[src/rtl/pc_pkg.sv]
// Shared types and default constants for the fetch PC generator.
package pc_pkg;

   typedef enum logic {
      BOOT,
      RUN
   } pc_state_e;

   localparam logic [31:0] PC_RESET_VEC = 32'h0000_0000;
   localparam logic [31:0] PC_TRAP_VEC  = 32'h0000_0100;
   localparam int unsigned PC_INC       = 4;

endpackage

[src/rtl/pc_ras.sv]
// Circular return-address stack; a push when full overwrites the oldest entry.
module pc_ras #(
   parameter int unsigned XLEN      = 32,
   parameter int unsigned RAS_DEPTH = 4
) (
   input  logic            clk_i,
   input  logic            rst_i,
   input  logic            clear_i,
   input  logic            push_i,
   input  logic            pop_i,
   input  logic [XLEN-1:0] push_data_i,
   output logic [XLEN-1:0] top_o,
   output logic            empty_o,
   output logic            full_o
);

   localparam int unsigned PtrW = $clog2(RAS_DEPTH);
   localparam int unsigned CntW = $clog2(RAS_DEPTH + 1);

   logic [XLEN-1:0] stack_q [RAS_DEPTH];
   logic [PtrW-1:0] ptr_q, ptr_d;
   logic [CntW-1:0] cnt_q, cnt_d;
   logic            empty_q, full_q;
   logic            wr_en;
   logic [PtrW-1:0] wr_idx;

   always_comb begin
      ptr_d  = ptr_q;
      cnt_d  = cnt_q;
      wr_en  = 1'b0;
      wr_idx = ptr_q;
      if (clear_i) begin
         cnt_d = '0;
      end else if (push_i && pop_i && !empty_q) begin
         // Return consumes the top while the call replaces it: depth unchanged.
         wr_en = 1'b1;
      end else if (push_i) begin
         ptr_d  = ptr_q + 1'b1;
         wr_en  = 1'b1;
         wr_idx = ptr_d;
         if (cnt_q != CntW'(RAS_DEPTH)) begin
            cnt_d = cnt_q + 1'b1;
         end
      end else if (pop_i && !empty_q) begin
         ptr_d = ptr_q - 1'b1;
         cnt_d = cnt_q - 1'b1;
      end
   end

   always_ff @(posedge clk_i) begin
      if (rst_i) begin
         ptr_q   <= '0;
         cnt_q   <= '0;
         empty_q <= 1'b1;
         full_q  <= 1'b0;
      end else begin
         ptr_q   <= ptr_d;
         cnt_q   <= cnt_d;
         empty_q <= (cnt_d == '0);
         full_q  <= (cnt_d == CntW'(RAS_DEPTH));
      end
   end

   always_ff @(posedge clk_i) begin
      if (wr_en) begin
         stack_q[wr_idx] <= push_data_i;
      end
   end

   assign top_o   = stack_q[ptr_q];
   assign empty_o = empty_q;
   assign full_o  = full_q;

endmodule

[src/rtl/pc_gen.sv]
// Fetch PC generator with trap/redirect/hold priority and an optional
// return-address stack built only when PC_GEN_RAS_EN is defined.
module pc_gen
   import pc_pkg::*;
#(
   parameter int unsigned     XLEN      = 32,
   parameter logic [XLEN-1:0] RESET_VEC = XLEN'(PC_RESET_VEC),
   parameter logic [XLEN-1:0] TRAP_VEC  = XLEN'(PC_TRAP_VEC),
   parameter int unsigned     INC       = PC_INC,
   parameter int unsigned     RAS_DEPTH = 4
) (
   input  logic            clk,
   input  logic            rst,
   input  logic            pc_hold,
   input  logic            trap,
   input  logic            redirect_valid,
   input  logic [XLEN-1:0] redirect_pc,
   input  logic            ras_push,
   input  logic            ras_pop,
   output logic [XLEN-1:0] pc,
   output logic            pc_valid,
   output logic            ras_empty,
   output logic            ras_full
);

   localparam logic [XLEN-1:0] ALIGN_MASK = ~(XLEN'(INC) - XLEN'(1));

   pc_state_e       state_q, state_d;
   logic [XLEN-1:0] pc_q, pc_d;
   logic [XLEN-1:0] pc_inc;
   logic [XLEN-1:0] ras_top;
   logic            run;
   logic            ras_ok, ras_push_en, ras_pop_en, ras_clear;

   assign run    = (state_q == RUN);
   assign pc_inc = pc_q + XLEN'(INC);

   // Stack only moves on a plain sequential fetch.
   assign ras_ok      = run && !trap && !redirect_valid && !pc_hold;
   assign ras_push_en = ras_ok && ras_push;
   assign ras_pop_en  = ras_ok && ras_pop;
   assign ras_clear   = run && trap;

   always_comb begin
      state_d = state_q;
      pc_d    = pc_q;
      unique case (state_q)
         BOOT: state_d = RUN;
         RUN: begin
            state_d = RUN;
            if (trap) begin
               pc_d = TRAP_VEC;
            end else if (redirect_valid) begin
               pc_d = redirect_pc & ALIGN_MASK;
            end else if (pc_hold) begin
               pc_d = pc_q;
            end else if (ras_pop && !ras_empty) begin
               pc_d = ras_top;
            end else begin
               pc_d = pc_inc;
            end
         end
         default: state_d = BOOT;
      endcase
   end

   always_ff @(posedge clk) begin
      if (rst) begin
         state_q <= BOOT;
         pc_q    <= RESET_VEC;
      end else begin
         state_q <= state_d;
         pc_q    <= pc_d;
      end
   end

`ifdef PC_GEN_RAS_EN
   pc_ras #(
      .XLEN      (XLEN),
      .RAS_DEPTH (RAS_DEPTH)
   ) u_ras (
      .clk_i       (clk),
      .rst_i       (rst),
      .clear_i     (ras_clear),
      .push_i      (ras_push_en),
      .pop_i       (ras_pop_en),
      .push_data_i (pc_inc),
      .top_o       (ras_top),
      .empty_o     (ras_empty),
      .full_o      (ras_full)
   );
`else
   logic unused_ras;
   assign unused_ras = ras_push_en ^ ras_pop_en ^ ras_clear;
   assign ras_top    = '0;
   assign ras_empty  = 1'b1;
   assign ras_full   = 1'b0;
`endif

   assign pc       = pc_q;
   assign pc_valid = run;

endmodule

[config.mk]
export PLATFORM = asap7
export DESIGN_NAME = pc_gen
export DESIGN_NICKNAME = d
export VERILOG_FILES = /design/src/rtl/pc_pkg.sv /design/src/rtl/pc_ras.sv /design/src/rtl/pc_gen.sv
export SDC_FILE = /design/constraint.sdc
export NUM_CORES = 1
export LEC_CHECK = 0
export ABC_AREA = 1
export BUFFER_PORTS_ARGS = -buffer_cell BUFx3_ASAP7_75t_R
export CELL_PAD_IN_SITES_DETAIL_PLACEMENT = 0
export CELL_PAD_IN_SITES_GLOBAL_PLACEMENT = 1
export CORE_ASPECT_RATIO = 0.6
export CORE_UTILIZATION = 45
export CORNER = TC
export DETAILED_ROUTE_END_ITERATION = 6
export PLACE_DENSITY = 0.95
export SLEW_MARGIN = 40
export SYNTH_ARGS = -nofsm -noshare
export SYNTH_HDL_FRONTEND = slang
export SYNTH_SLANG_ARGS = --single-unit
[constraint.sdc]
# times in ps, capacitances in fF
create_clock -name clk -period 510 [get_ports clk]
set_input_delay 76.5 -clock clk [delete_from_list [all_inputs] [get_ports clk]]
set_output_delay 76.5 -clock clk [all_outputs]
set_load 2 [all_outputs]
## Yosys cells after proc, flatten, opt, wreduce, memory -nomap -nowiden

Cells that the tools add are included.

| word-level totals | value |
|---|---|
| register bits | 33 |
| output and inout port bits | 35 |
| logic and storage cells | 9 |

| cells by class | value |
|---|---|
| equal/unequal tests | 1 |
| reductions and logical operators | 1 |
| mux-type cells | 4 |
| $add $sub $neg | 1 |

Operators by type and width:

| kind | count |
|---|---|
| $mux W32 | 3 |
| $add A32 B3 Y32 const B | 1 |
| $ne A3 B1 Y1 const B | 1 |
| $reduce_and A2 Y1 | 1 |
| $mux W1 | 1 |

## Longest topological paths before layout

Gate-level depths: netlist (run 1).

| logic depth | value |
|---|---|
| depth in word-level cells | 4 |
| gate-level depth with buffers | 9 |
| gate-level depth less buffers | 8 |

## Least setup slack after synthesis (run 1)

OpenSTA, ideal clock, no wires.

| timing | value |
|---|---|
| path kind | input -> register |
| start | input redirect_valid |
| end | register pc_q[5], in the netlist pc[5] |
| stages on the path | 9 |
| setup slack | 247.9 ps |
| data required time | 488.5 ps |
| buffers on the path | 2 |
| arrival | 240.6 ps |
| cell sequence | BUFx12f INVx4 AO21x1 NAND2x1 AND2x4 BUFx12f OAI21x1 AO21x1 AOI21x1 |

| on the way | value |
|---|---|
| longest elaborated chain between the ends | 2 |
| elaborated cells on any way between the ends | 4 |

RTL lines:

| item | RTL line | text |
|---|---|---|
| start, declared | pc_gen.sv:16 | `input logic redirect_valid,` |
| $ne A3 B1 Y1 (no source line) / $mux W32 (equally long branches) | n/a |  |
| $reduce_and A2 Y1 (no source line) / $mux W32 (equally long branches) | n/a |  |
| end signal, assigned | pc_gen.sv:73 | `pc_q <= pc_d;` |
| end, declared | pc_gen.sv:29 | `logic [XLEN-1:0] pc_q, pc_d;` |

Several ways; a longest one is shown, not always the timed one.
A chain may end at the register's enable or synchronous reset.

## Worst setup path in the final report (run 1)

| timing | value |
|---|---|
| start | register pc_q[2], in the netlist pc[2] |
| end | register pc_q[22], in the netlist pc[22] |

| on the way | value |
|---|---|
| longest elaborated chain between the ends | 4 |

RTL lines:

| item | RTL line | text |
|---|---|---|
| $add A32 B3 Y32 | pc_gen.sv:36 | `assign pc_inc = pc_q + XLEN'(INC);` |
| $mux W32 | pc_gen.sv:55 | `end else if (pc_hold) begin` |
| $mux W32 | pc_gen.sv:53 | `end else if (redirect_valid) begin` |
| $mux W32 | pc_gen.sv:51 | `if (trap) begin` |

No other way between the ends. The select of a mux whose other input is x is not followed.

==> impl_results.rst, run 1 <==
.. list-table::
   :header-rows: 1

   * - Metric
     - Value
   * - Cell-by-cell listing of the critical path
     - NOR2x2 > NAND2x1 > NOR2x1 > AND2x2 > NAND2x1 > AND2x2 > OAI21x1 > AOI21x1
   * - Largest net degree at the start of global routing
     - 53
   * - Number of fill cells in the layout
     - 485
   * - Critical Path Start Type
     - flip-flop
   * - Drt total wl
     - 838 um
   * - FP Rows
     - 26
   * - Final worst path period share
     - 53.0%
   * - Sum of net half-perimeters after detailed placement
     - 650 um
   * - Cell types occupying the most area after synthesis
     - DFFHQNx1 23%, NAND2x1 14%, AOI21x1 11%, NOR2x1 9.7%, OAI21x1 9.1%
   * - Worst hold-check path type
     - primary input to flip-flop
   * - DR vias
     - 3,006
   * - Proportion of layout cells with a drive suffix above 1
     - 32.4%
   * - # H-tree levels
     - 2
   * - Clock latency reported for the late side of the worst-skew pair
     - 54 ps
   * - Logic depth of the worst setup path including buffers
     - 8
   * - Max rail drop VDD
     - 1.11 mV
   * - X dimension of the die
     - 14.1 um
   * - Smallest setup slack after layout
     - 240 ps
   * - Total negative setup slack
     - 0 ps
   * - Inserted Clock Buffers
     - 5
   * - Synth unique cells
     - 28
   * - Final worst path period need
     - 270 ps
   * - Max Fanout on Critical Path
     - 5
   * - RSZ-0062 raised after global routing
     - false
   * - Layout Nets
     - 450
   * - IO Port Bufs
     - 65
   * - Max capacitance violation total
     - 0
   * - DIE AREA
     - 131 um2
   * - Crit path to
     - pc[22]$_SDFFE_PP0P_
   * - Number of buffers on the longest clock path
     - 2
   * - Launching point of the worst reg2reg path
     - pc[2]$_SDFFE_PP0P_
   * - Via count of the first global-routing pass
     - 2,862
   * - Data required time of the worst path
     - 549 ps
   * - Vertical die dimension
     - 9.27 um
   * - Reg clk slew, reported paths
     - 19 ps
   * - I/O Pins
     - 74
   * - Critical path's slowest cell
     - DFFHQNx1
   * - First-pass GRT wire length
     - 1.33 mm
   * - Worst slew margin relative to its limit
     - 57.5%
   * - Final Hold Fails
     - 0
   * - Clock Tree Root
     - BUFx4
   * - Total clock sinks
     - 31
   * - Maximum clock rate
     - 3700 MHz
   * - Endpoint arrival time on the critical path
     - 310 ps
   * - Register-to-Register Path Depth
     - 8
   * - Yosys top cell by area
     - DFFHQNx1
   * - Drt drc
     - 0
   * - Flops & latches, synth
     - 31
   * - Vias per cell
     - 6.51
   * - P_leak
     - 41.1 nW
   * - CORE AREA
     - 84.5 um2
   * - WS Path Type
     - flip-flop to flip-flop
   * - CTS tree
     - done
   * - Areal power density over the cells
     - 3710 nW/um2
   * - Final setup vio count
     - 0
   * - WP buf/inv
     - 0
   * - Crit path from
     - pc[2]$_SDFFE_PP0P_
   * - Drt first pass iters
     - 3
   * - Seq/Total Area, Yosys
     - 22.8%
   * - Area overhead of the layout relative to synthesis
     - 17.0%
   * - Skew final
     - 3.53 ps
   * - Slowest stage delay, CP
     - 67 ps
   * - Worst-Margin Slew
     - 136 ps
   * - Pre-CTS worst setup slack
     - 196 ps
   * - GRT Overall Usage
     - 8.00%
   * - CTS resizes
     - 0
   * - Ant. Diodes
     - 0
   * - Gate family responsible for the most delay along the worst path
     - simple AND/OR/NAND/NOR gates
   * - Cts-stage hold buffer count
     - 0
   * - Share of the synthesized area in the top cell type
     - 22.8%
   * - Worst hold path startpoint
     - redirect_pc[8]
   * - Count of yosys warnings during synthesis
     - 1
   * - RePlAce Congestion
     - 0.540
   * - Routed WL per cell
     - 1.81 um
   * - Count of buffers added by post-CTS timing repair for setup
     - 0
   * - Netlist area before placement
     - 39.7 um2
   * - Post-synthesis area per instance
     - 0.113 um2
   * - FF-to-FF setup slack
     - 240 ps
   * - Drt initial violations
     - 24
   * - Antenna viol nets, final
     - 0
   * - R2r endpoint
     - pc[22]$_SDFFE_PP0P_
   * - Result of the run
     - complete, no violations
   * - Overflow left after global routing
     - 0
   * - Initial core utilization
     - 46.9%
   * - Critical Path Sink Type
     - flip-flop
   * - Post-synthesis instance total
     - 352
   * - Max-slew violation count
     - 0
-- flip-flops by register name, indices dropped and copies added, names as in the netlist --
| name | cells |
|---|---|
| pc_valid | 1 |
| pc | 30 |
-- report_power, final --
| group | total [mW] | leakage (nW) | switching, mW | internal [mW] |
|---|---|---|---|---|
| sequential | 0.0806 | 6.89 | 0.00432 | 0.0763 |
| clock | 0.0430 | 0.665 | 0.0233 | 0.0197 |
| combinational | 0.0487 | 33.6 | 0.0260 | 0.0226 |
| total | 0.172 | 41.1 | 0.0536 | 0.119 |
-- stage by stage --
stage	hold slack [ps]	util (%)	instance area, um2	power [mW]	instances
2_1_floorplan	81.4	-	39.7	0.119	354
3_3_place_gp	77.7	53.4	45.2	0.130	454
3_5_place_dp	81.7	53.4	45.2	0.131	454
4_1_cts	46.9	54.1	45.8	0.172	460
5_1_grt	46.9	54.9	46.4	0.177	462
6_report	47.8	54.9	46.4	0.172	462
-- cells in the final DEF, fill, tap and decap left out --
cell type and instances:
NOR2x2 1, NAND3x1 6, DFFHQNx1 31, BUFx16f 2, AND2x4 1, INVx4 1
NAND2x1 64, TIEHIx1 1, OA21x2 17, AO21x1 16, BUFx4 5, OAI21x1 31
OR3x1 2, BUFx2 1, NOR3x1 2, BUFx3 67, AOI21x1 37, OR2x2 1
TIELOx1 3, AND3x1 2, INVx2 2, AND4x1 1, XOR2x2 14, NAND2x2 1
AND2x2 20, INVx1 37, NOR2x1 44
-- metal layers --
| layer | vias up | part of all wire [%] | wire (um) | GRT usage [%] |
|---|---|---|---|---|
| M2 | 1583 | 46 | 386 | 20.3 |
| M4 | 38 | 10 | 85 | 3.29 |
| M6 | 0 | 0 | 0 | 0 |
| M3 | 164 | 41 | 342 | 13.9 |
| M5 | 0 | 2.9 | 24 | 1.77 |
| M7 | - | 0 | 0 | 0 |
| M1 | 1221 | - | - | - |
-- cell type report --
| class | count | area, um2 | share of cell area, % |
|---|---|---|---|
| well taps | 52 | 1.52 | 3.27 |
| clock buffers | 6 | 0.583 | 1.26 |
| inverters | 40 | 1.82 | 3.93 |
| tie cells | 4 | 0.175 | 0.377 |
| flip-flops and latches | 31 | 9.04 | 19.5 |
| multi-input cells | 260 | 26.8 | 57.7 |
| repair buffers | 69 | 6.50 | 14.0 |
-- worst min-delay path by stage --
stage                          end  cells past startpoint  slack [ps]
6_report        pc[8]$_SDFFE_PP0P_                      3          48
5_1_grt         pc[8]$_SDFFE_PP0P_                      3          47
4_1_cts         pc[8]$_SDFFE_PP0P_                      3          47
3_5_place_dp   pc[31]$_SDFFE_PP0P_                      3          82
3_3_place_gp   pc[31]$_SDFFE_PP0P_                      3          78
2_1_floorplan   pc[8]$_SDFFE_PP0P_                      2          81
-- worst reg2reg max path: stages, from the launching register on --
cell      delay [ps]
DFFHQNx1          67
NOR2x2            32
NAND2x1           35
NOR2x1            24
AND2x2            33
NAND2x1           19
AND2x2            24
OAI21x1           10
AOI21x1           13
-- cells in the mapped netlist (all sizes together) --
cell type  number
NAND2          65
AND3            2
AND4            1
NAND3           6
NOR2           45
OAI21          31
NOR3            2
AOI21          37
XOR2           14
OR3             2
BUF            19
INV            40
OA21           17
TIEHI           1
OR2             1
AND2           21
TIELO           1
DFFHQN         31
AO21           16
-- logic make-up after synthesis --
family / Yosys count / synth area share, %
xor gates and xnor gates: 14 / 5.66
DFF: 31 / 22.8
buffers and inverters: 59 / 9.49
other: 2 / 0.221
and+or+nand+nor: 145 / 33.9
AOI/OAI and AO/OA: 101 / 27.9
(Power assumes the default switching activity.)
==> inputs of run 2 (changes only) <==
--- a/config.mk
+++ b/config.mk
@@ -10,10 +10,10 @@
 export CELL_PAD_IN_SITES_DETAIL_PLACEMENT = 0
 export CELL_PAD_IN_SITES_GLOBAL_PLACEMENT = 1
 export CORE_ASPECT_RATIO = 0.6
-export CORE_UTILIZATION = 45
+export CORE_UTILIZATION = 38
 export CORNER = TC
 export DETAILED_ROUTE_END_ITERATION = 6
-export PLACE_DENSITY = 0.95
+export PLACE_DENSITY = 0.89
 export SLEW_MARGIN = 40
 export SYNTH_ARGS = -nofsm -noshare
 export SYNTH_HDL_FRONTEND = slang
==> constraint.sdc (replaced) <==
# times in ps, capacitances in fF
create_clock -name clk -period 240 [get_ports clk]
set_input_delay 36 -clock clk [delete_from_list [all_inputs] [get_ports clk]]
set_output_delay 36 -clock clk [all_outputs]
set_load 2 [all_outputs]
==> run 2 against run 1 <==
  * The run now ends with negative setup slack unresolved
  * Flip-flop and latch count did not move
  * Critical endpoint is now pc[31]$_SDFFE_PP0P_
  * First-iteration DRC count fell by 8.3%
  * Highest routed layer unchanged
  * Largest power group unchanged
  * Clock skew rose by 0.35 ps
  * Via count rose by 6.9%
==> impl_results.rst, run 2 (synthesis gave the netlist of run 1 again) <==
.. list-table::
   :header-rows: 1

   * - Metric
     - Value
   * - Antenna viol nets, final
     - 0
   * - X dimension of the die
     - 15.2 um
   * - Crit path to
     - pc[31]$_SDFFE_PP0P_
   * - Worst hold margin
     - 2.76 ps
   * - Commonest non-fill, non-tap cell in the layout
     - BUFx3
   * - CTS tree
     - done
   * - WS Path Type
     - flip-flop to flip-flop
   * - Crit path from
     - pc[7]$_SDFFE_PP0P_
   * - Largest net degree at the start of global routing
     - 53
   * - Register-to-Register Path Depth
     - 10
   * - Layout Nets
     - 494
   * - Max Fanout on Critical Path
     - 4
   * - FF-to-FF setup slack
     - -5 ps
   * - Reg clk slew, reported paths
     - 20 ps
   * - Failing checks
     - negative setup slack
   * - Number of buffers on the longest clock path
     - 2
   * - Number of fill cells in the layout
     - 573
   * - Worst slew margin relative to its limit
     - 64.0%
   * - Result of the run
     - finished with violations
   * - IO Port Bufs
     - 65
   * - Pre-CTS worst setup slack
     - -13.1 ps
   * - Placed Cells
     - 502
   * - Critical Path Sink Type
     - flip-flop
   * - Drt drc
     - 0
   * - Overflow left after global routing
     - 0
   * - Clock Tree Root
     - BUFx4
   * - Vias per cell
     - 6.25
   * - Drt initial violations
     - 22
   * - Post-Layout Cell Count
     - 514
   * - Critical Path Start Type
     - flip-flop
   * - Drt total wl
     - 914 um
   * - FP Rows
     - 29
   * - Cts-stage hold buffer count
     - 0
   * - Skew final
     - 3.88 ps
   * - Largest register FFs
     - 30
   * - GRT Overall Usage
     - 7.62%
   * - Total clock sinks
     - 31
   * - Launching point of the worst reg2reg path
     - pc[7]$_SDFFE_PP0P_
   * - Via count of the first global-routing pass
     - 3,064
   * - Max-slew violation count
     - 0
   * - I/O Pins
     - 74
   * - RSZ-0062 raised after global routing
     - true
   * - Max capacitance violation total
     - 0
   * - Vertical die dimension
     - 9.91 um
   * - First-pass GRT wire length
     - 1.46 mm
   * - Worst-Margin Slew
     - 115 ps
   * - Commonest cells after routing, fill and taps aside
     - 109 x BUFx3, 60 x NAND2x1, 38 x NOR2x1
   * - Initial core utilization
     - 38.6%
   * - Maximum clock rate
     - 4090 MHz
   * - Ant. Diodes
     - 0
   * - Final worst path period share
     - 102%
   * - Final setup vio count
     - 11
   * - Areal power density over the cells
     - 7820 nW/um2
   * - Inserted Clock Buffers
     - 5
   * - Clock latency reported for the late side of the worst-skew pair
     - 55 ps
   * - Final Hold Fails
     - 0
   * - Area overhead of the layout relative to synthesis
     - 29.6%
   * - DIE AREA
     - 151 um2
   * - Data required time of the worst path
     - 282 ps
   * - Drt first pass iters
     - 4
   * - RePlAce Congestion
     - 0.563
   * - CORE AREA
     - 103 um2
   * - Max rail drop VDD
     - 2.38 mV
   * - Smallest setup slack after layout
     - -4.67 ps
   * - DR vias
     - 3,214
   * - Worst hold-check path type
     - primary input to flip-flop
   * - Sum of net half-perimeters after detailed placement
     - 751 um
   * - Routed WL per cell
     - 1.78 um
   * - Final worst path period need
     - 245 ps
   * - R2r endpoint
     - pc[31]$_SDFFE_PP0P_
   * - Proportion of layout cells with a drive suffix above 1
     - 42.3%
   * - Endpoint arrival time on the critical path
     - 287 ps
   * - P_leak
     - 50.0 nW
   * - # H-tree levels
     - 2
[run 2: how the worst min path moves through the flow]
| stage | start | to | slack [ps] | cells past startpoint |
|---|---|---|---|---|
| 6_report | redirect_pc[8] | pc[8]$_SDFFE_PP0P_ | 3 | 3 |
| 3_5_place_dp | redirect_pc[8] | pc[8]$_SDFFE_PP0P_ | 63 | 3 |
| 2_1_floorplan | redirect_pc[8] | pc[8]$_SDFFE_PP0P_ | 45 | 2 |
| 4_1_cts | redirect_pc[8] | pc[8]$_SDFFE_PP0P_ | 2 | 3 |
| 3_3_place_gp | redirect_pc[8] | pc[8]$_SDFFE_PP0P_ | 63 | 3 |
| 5_1_grt | redirect_pc[8] | pc[8]$_SDFFE_PP0P_ | 0.6 | 3 |
[run 2: cell type report]
class                           instances  area, um2  area share [%]
Sequential cell                        31       9.04            17.6
Inverter                               40       1.87            3.63
Multi-Input combinational cell        260       27.7            53.8
Timing Repair Buffer                  113       10.1            19.7
Tie cell                                4      0.175           0.340
Tap cell                               58       1.69            3.29
Clock buffer                            8      0.860            1.67
[run 2: through the flow]
step	instance area, um2	utilization (%)	power [mW]	setup TNS (ps)
CTS	50.9	49.5	0.403	-51.6
floorplan	39.9	-	0.254	-2.13
detailed placement	49.3	48.0	0.290	-119
global route	51.4	50.0	0.414	-168
finish	51.4	50.0	0.402	-24.6
global placement	49.3	48.0	0.289	-71.9
[run 2: power breakdown]
part           internal (mW)  switching (mW)
registers              0.162         0.00791
clock network         0.0631          0.0533
logic                 0.0557          0.0599
[run 2: routing by layer]
| layer | track usage [%] | vias to the layer above | wire, um |
|---|---|---|---|
| M7 | 0 | - | 0 |
| M2 | 20.6 | 1690 | 446 |
| M5 | 1.88 | 0 | 30 |
| M4 | 3.17 | 37 | 89 |
| M3 | 11.9 | 177 | 348 |
| M1 | - | 1310 | - |
| M6 | 0 | 0 | 0 |
[run 2: timing repair]
item                       4_1_cts  5_1_grt
pin swaps                       15       14
resized for setup                8        8
setup endpoints to repair       17       25
setup buffers                    3        1
[run 2: critical path, stage by stage (launching register included)]
cell and delay [ps]:
DFFHQNx1 64, BUFx3 26, NOR2x1 10, AND2x2 27
NAND2x2 12, NOR2x2 17, NAND2x1 15, BUFx3 21
OAI21x1 13, OAI21x1 13, AOI21x1 12
==> inputs of run 3 (changes only) <==
--- a/config.mk
+++ b/config.mk
@@ -12,6 +12,7 @@
 export CORE_ASPECT_RATIO = 0.6
 export CORE_UTILIZATION = 38
 export CORNER = TC
+export CTS_BUF_LIST = BUFx4_ASAP7_75t_R
 export DETAILED_ROUTE_END_ITERATION = 6
 export PLACE_DENSITY = 0.89
 export SLEW_MARGIN = 40
==> run 3 against run 2 <==
  * The flow still finishes with violations (negative setup slack)
  * Register-to-register slack got worse by 3 ps
  * Fmax fell by 1.4%
  * Utilization about the same
  * Critical path type unchanged
  * Critical endpoint is now pc[22]$_SDFFE_PP0P_
  * Largest power group unchanged
==> impl_results.rst, run 3 (synthesis gave the netlist of run 1 again) <==
.. list-table::
   :header-rows: 1

   * - Metric
     - Value
   * - Result of the run
     - finished with violations
   * - Failing checks
     - negative setup slack
   * - Post-route cell area
     - 51.4 um2
   * - M4 WL post-DR
     - 80 um
   * - Final worst path period need
     - 248 ps
   * - Clock Tree Root
     - BUFx4
   * - Total clock sinks
     - 31
   * - Initial core utilization
     - 38.6%
   * - X dimension of the die
     - 15.2 um
   * - Total power
     - 0.393 mW
   * - DIE AREA
     - 151 um2
   * - Worst hold path startpoint
     - redirect_pc[8]
   * - Skew final
     - 3.41 ps
   * - IO Port Bufs
     - 65
   * - Max-slew violation count
     - 0
   * - Register share of total power
     - 43.3%
   * - Proportion of layout cells with a drive suffix above 1
     - 42.4%
   * - Layout Nets
     - 493
   * - Reg clk slew, reported paths
     - 20 ps
   * - Via count of the first global-routing pass
     - 3,080
   * - Final Hold Fails
     - 0
   * - # H-tree levels
     - 2
   * - Number of fill cells in the layout
     - 564
   * - First-pass GRT wire length
     - 1.46 mm
   * - Worst slew margin relative to its limit
     - 64.2%
   * - Final setup vio count
     - 16
   * - Antenna viol nets, final
     - 0
   * - M2 Routed Length
     - 454 um
   * - Max Fanout on Critical Path
     - 4
   * - Sum of net half-perimeters after detailed placement
     - 751 um
   * - RePlAce Congestion
     - 0.563
   * - Power spent charging and discharging nets
     - 0.122 mW
   * - Number of buffers on the longest clock path
     - 2
   * - Share of total power in the clock network
     - 27.2%
   * - FP Rows
     - 29
   * - Crit path from
     - pc[7]$_SDFFE_PP0P_
   * - Drt drc
     - 0
   * - GRT Overall Usage
     - 7.62%
   * - Data required time of the worst path
     - 281 ps
   * - CORE AREA
     - 103 um2
   * - Commonest non-fill, non-tap cell in the layout
     - BUFx3
   * - Largest register FFs
     - 30
   * - Largest net degree at the start of global routing
     - 53
   * - Ant. Diodes
     - 0
   * - Max capacitance violation total
     - 0
   * - Vertical die dimension
     - 9.91 um
   * - Worst hold-check path type
     - primary input to flip-flop
   * - Maximum clock rate
     - 4030 MHz
   * - Max rail drop VDD
     - 2.44 mV
   * - Cell area reported after detailed placement
     - 49.3 um2
   * - I/O Pins
     - 74
   * - Drt first pass iters
     - 3
   * - Logic pwr share
     - 29.4%
   * - Commonest cells after routing, fill and taps aside
     - 109 x BUFx3, 60 x NAND2x1, 38 x NOR2x1
   * - WS Path Type
     - flip-flop to flip-flop
   * - Critical Path Start Type
     - flip-flop
   * - P_leak
     - 49.5 nW
   * - RSZ-0062 raised after global routing
     - true
   * - Area overhead of the layout relative to synthesis
     - 29.5%
   * - Vias per cell
     - 6.28
   * - Clock latency reported for the late side of the worst-skew pair
     - 55 ps
   * - Routed WL per cell
     - 1.79 um
   * - DR vias
     - 3,222
   * - Final worst path period share
     - 103%
   * - Overflow left after global routing
     - 0
   * - Areal power density over the cells
     - 7640 nW/um2
   * - Inserted Clock Buffers
     - 5
   * - CTS tree
     - done
   * - Drt total wl
     - 916 um
   * - Worst hold margin
     - 3.06 ps
   * - Launching point of the worst reg2reg path
     - pc[7]$_SDFFE_PP0P_
   * - Endpoint arrival time on the critical path
     - 290 ps
   * - Internal
     - 0.271 mW
   * - Worst-Margin Slew
     - 115 ps
   * - Final cell utilization of the core
     - 50.0%
   * - Smallest setup slack after layout
     - -8.05 ps
   * - Critical Path Sink Type
     - flip-flop
   * - Drt initial violations
     - 33
   * - Switching portion of total power
     - 31.0%
   * - M3 wire length
     - 351 um
-- run 3: cell count changes in the layout (fill, tap and decap cells not counted) --
cell,delta
AND2x2,-1
AND2x4,+1
BUFx10,-1
BUFx2,-2
BUFx4,+2
BUFx6f,-1
INVx2,+1
NAND3x1,-1
NAND3x2,+1
-- run 3: path summary, 6_finish.rpt --
kind / end / slack, ps / depth (start not counted)
max reg2reg: pc[22]$_SDFFE_PP0P_ / -8 / 8
min: pc[8]$_SDFFE_PP0P_ / 3 / 3
min reg2reg: pc[31]$_SDFFE_PP0P_ / 79 / 3
max: pc[22]$_SDFFE_PP0P_ / -8 / 8
-- run 3: power by group through the flow --
stage | clock, mW | sequential [mW] | combinational, mW
after detailed placement | 0 | 0.176 | 0.114
final | 0.107 | 0.170 | 0.116
after global placement | 0 | 0.176 | 0.113
after floorplan | 0 | 0.176 | 0.0776
after CTS | 0.107 | 0.170 | 0.116
after global routing | 0.113 | 0.170 | 0.121
-- run 3: cell type report --
class	count	area, um2	area share (%)
Timing Repair Buffer	112	9.97	19.4
Tap cell	58	1.69	3.29
Inverter	40	1.87	3.63
Tie cell	4	0.175	0.341
Clock buffer	7	0.714	1.39
Clock inverter	1	0.0583	0.114
Sequential cell	31	9.04	17.6
Multi-Input combinational cell	260	27.8	54.2
-- run 3: layer usage --
layer	global-route usage (%)	up-vias
M3	11.9	157
M1	-	1307
M5	1.88	2
M4	3.09	38
M7	0	-
M2	20.6	1718
M6	0	0
-- run 3: worst max-delay path, cell delays in order, from the launching register on --
cell      delay, ps
DFFHQNx1         69
NOR2x2           28
NAND2x1          30
NOR2x2           20
AND2x4           27
NAND2x2          13
AND2x2           22
OAI21x1          10
AOI21x1          12
-- run 3: metrics by stage --
| step | setup TNS, ps | setup slack [ps] | cells |
|---|---|---|---|
| floorplan | -2.13 | -1.09 | 354 |
| global placement | -71.9 | -10.7 | 502 |
| detailed placement | -119 | -13.1 | 502 |
| CTS | -46.6 | -6.39 | 514 |
| global route | -203 | -15.2 | 513 |
| finish | -54.7 | -8.05 | 513 |
-- run 3: repair_timing --
action	4_1_cts	5_1_grt
gates resized for setup	11	6
pin swaps	23	13
hold buffers	0	0
endpoints found under the setup margin	16	25
endpoints found under the hold margin	0	0
setup buffers	4	0
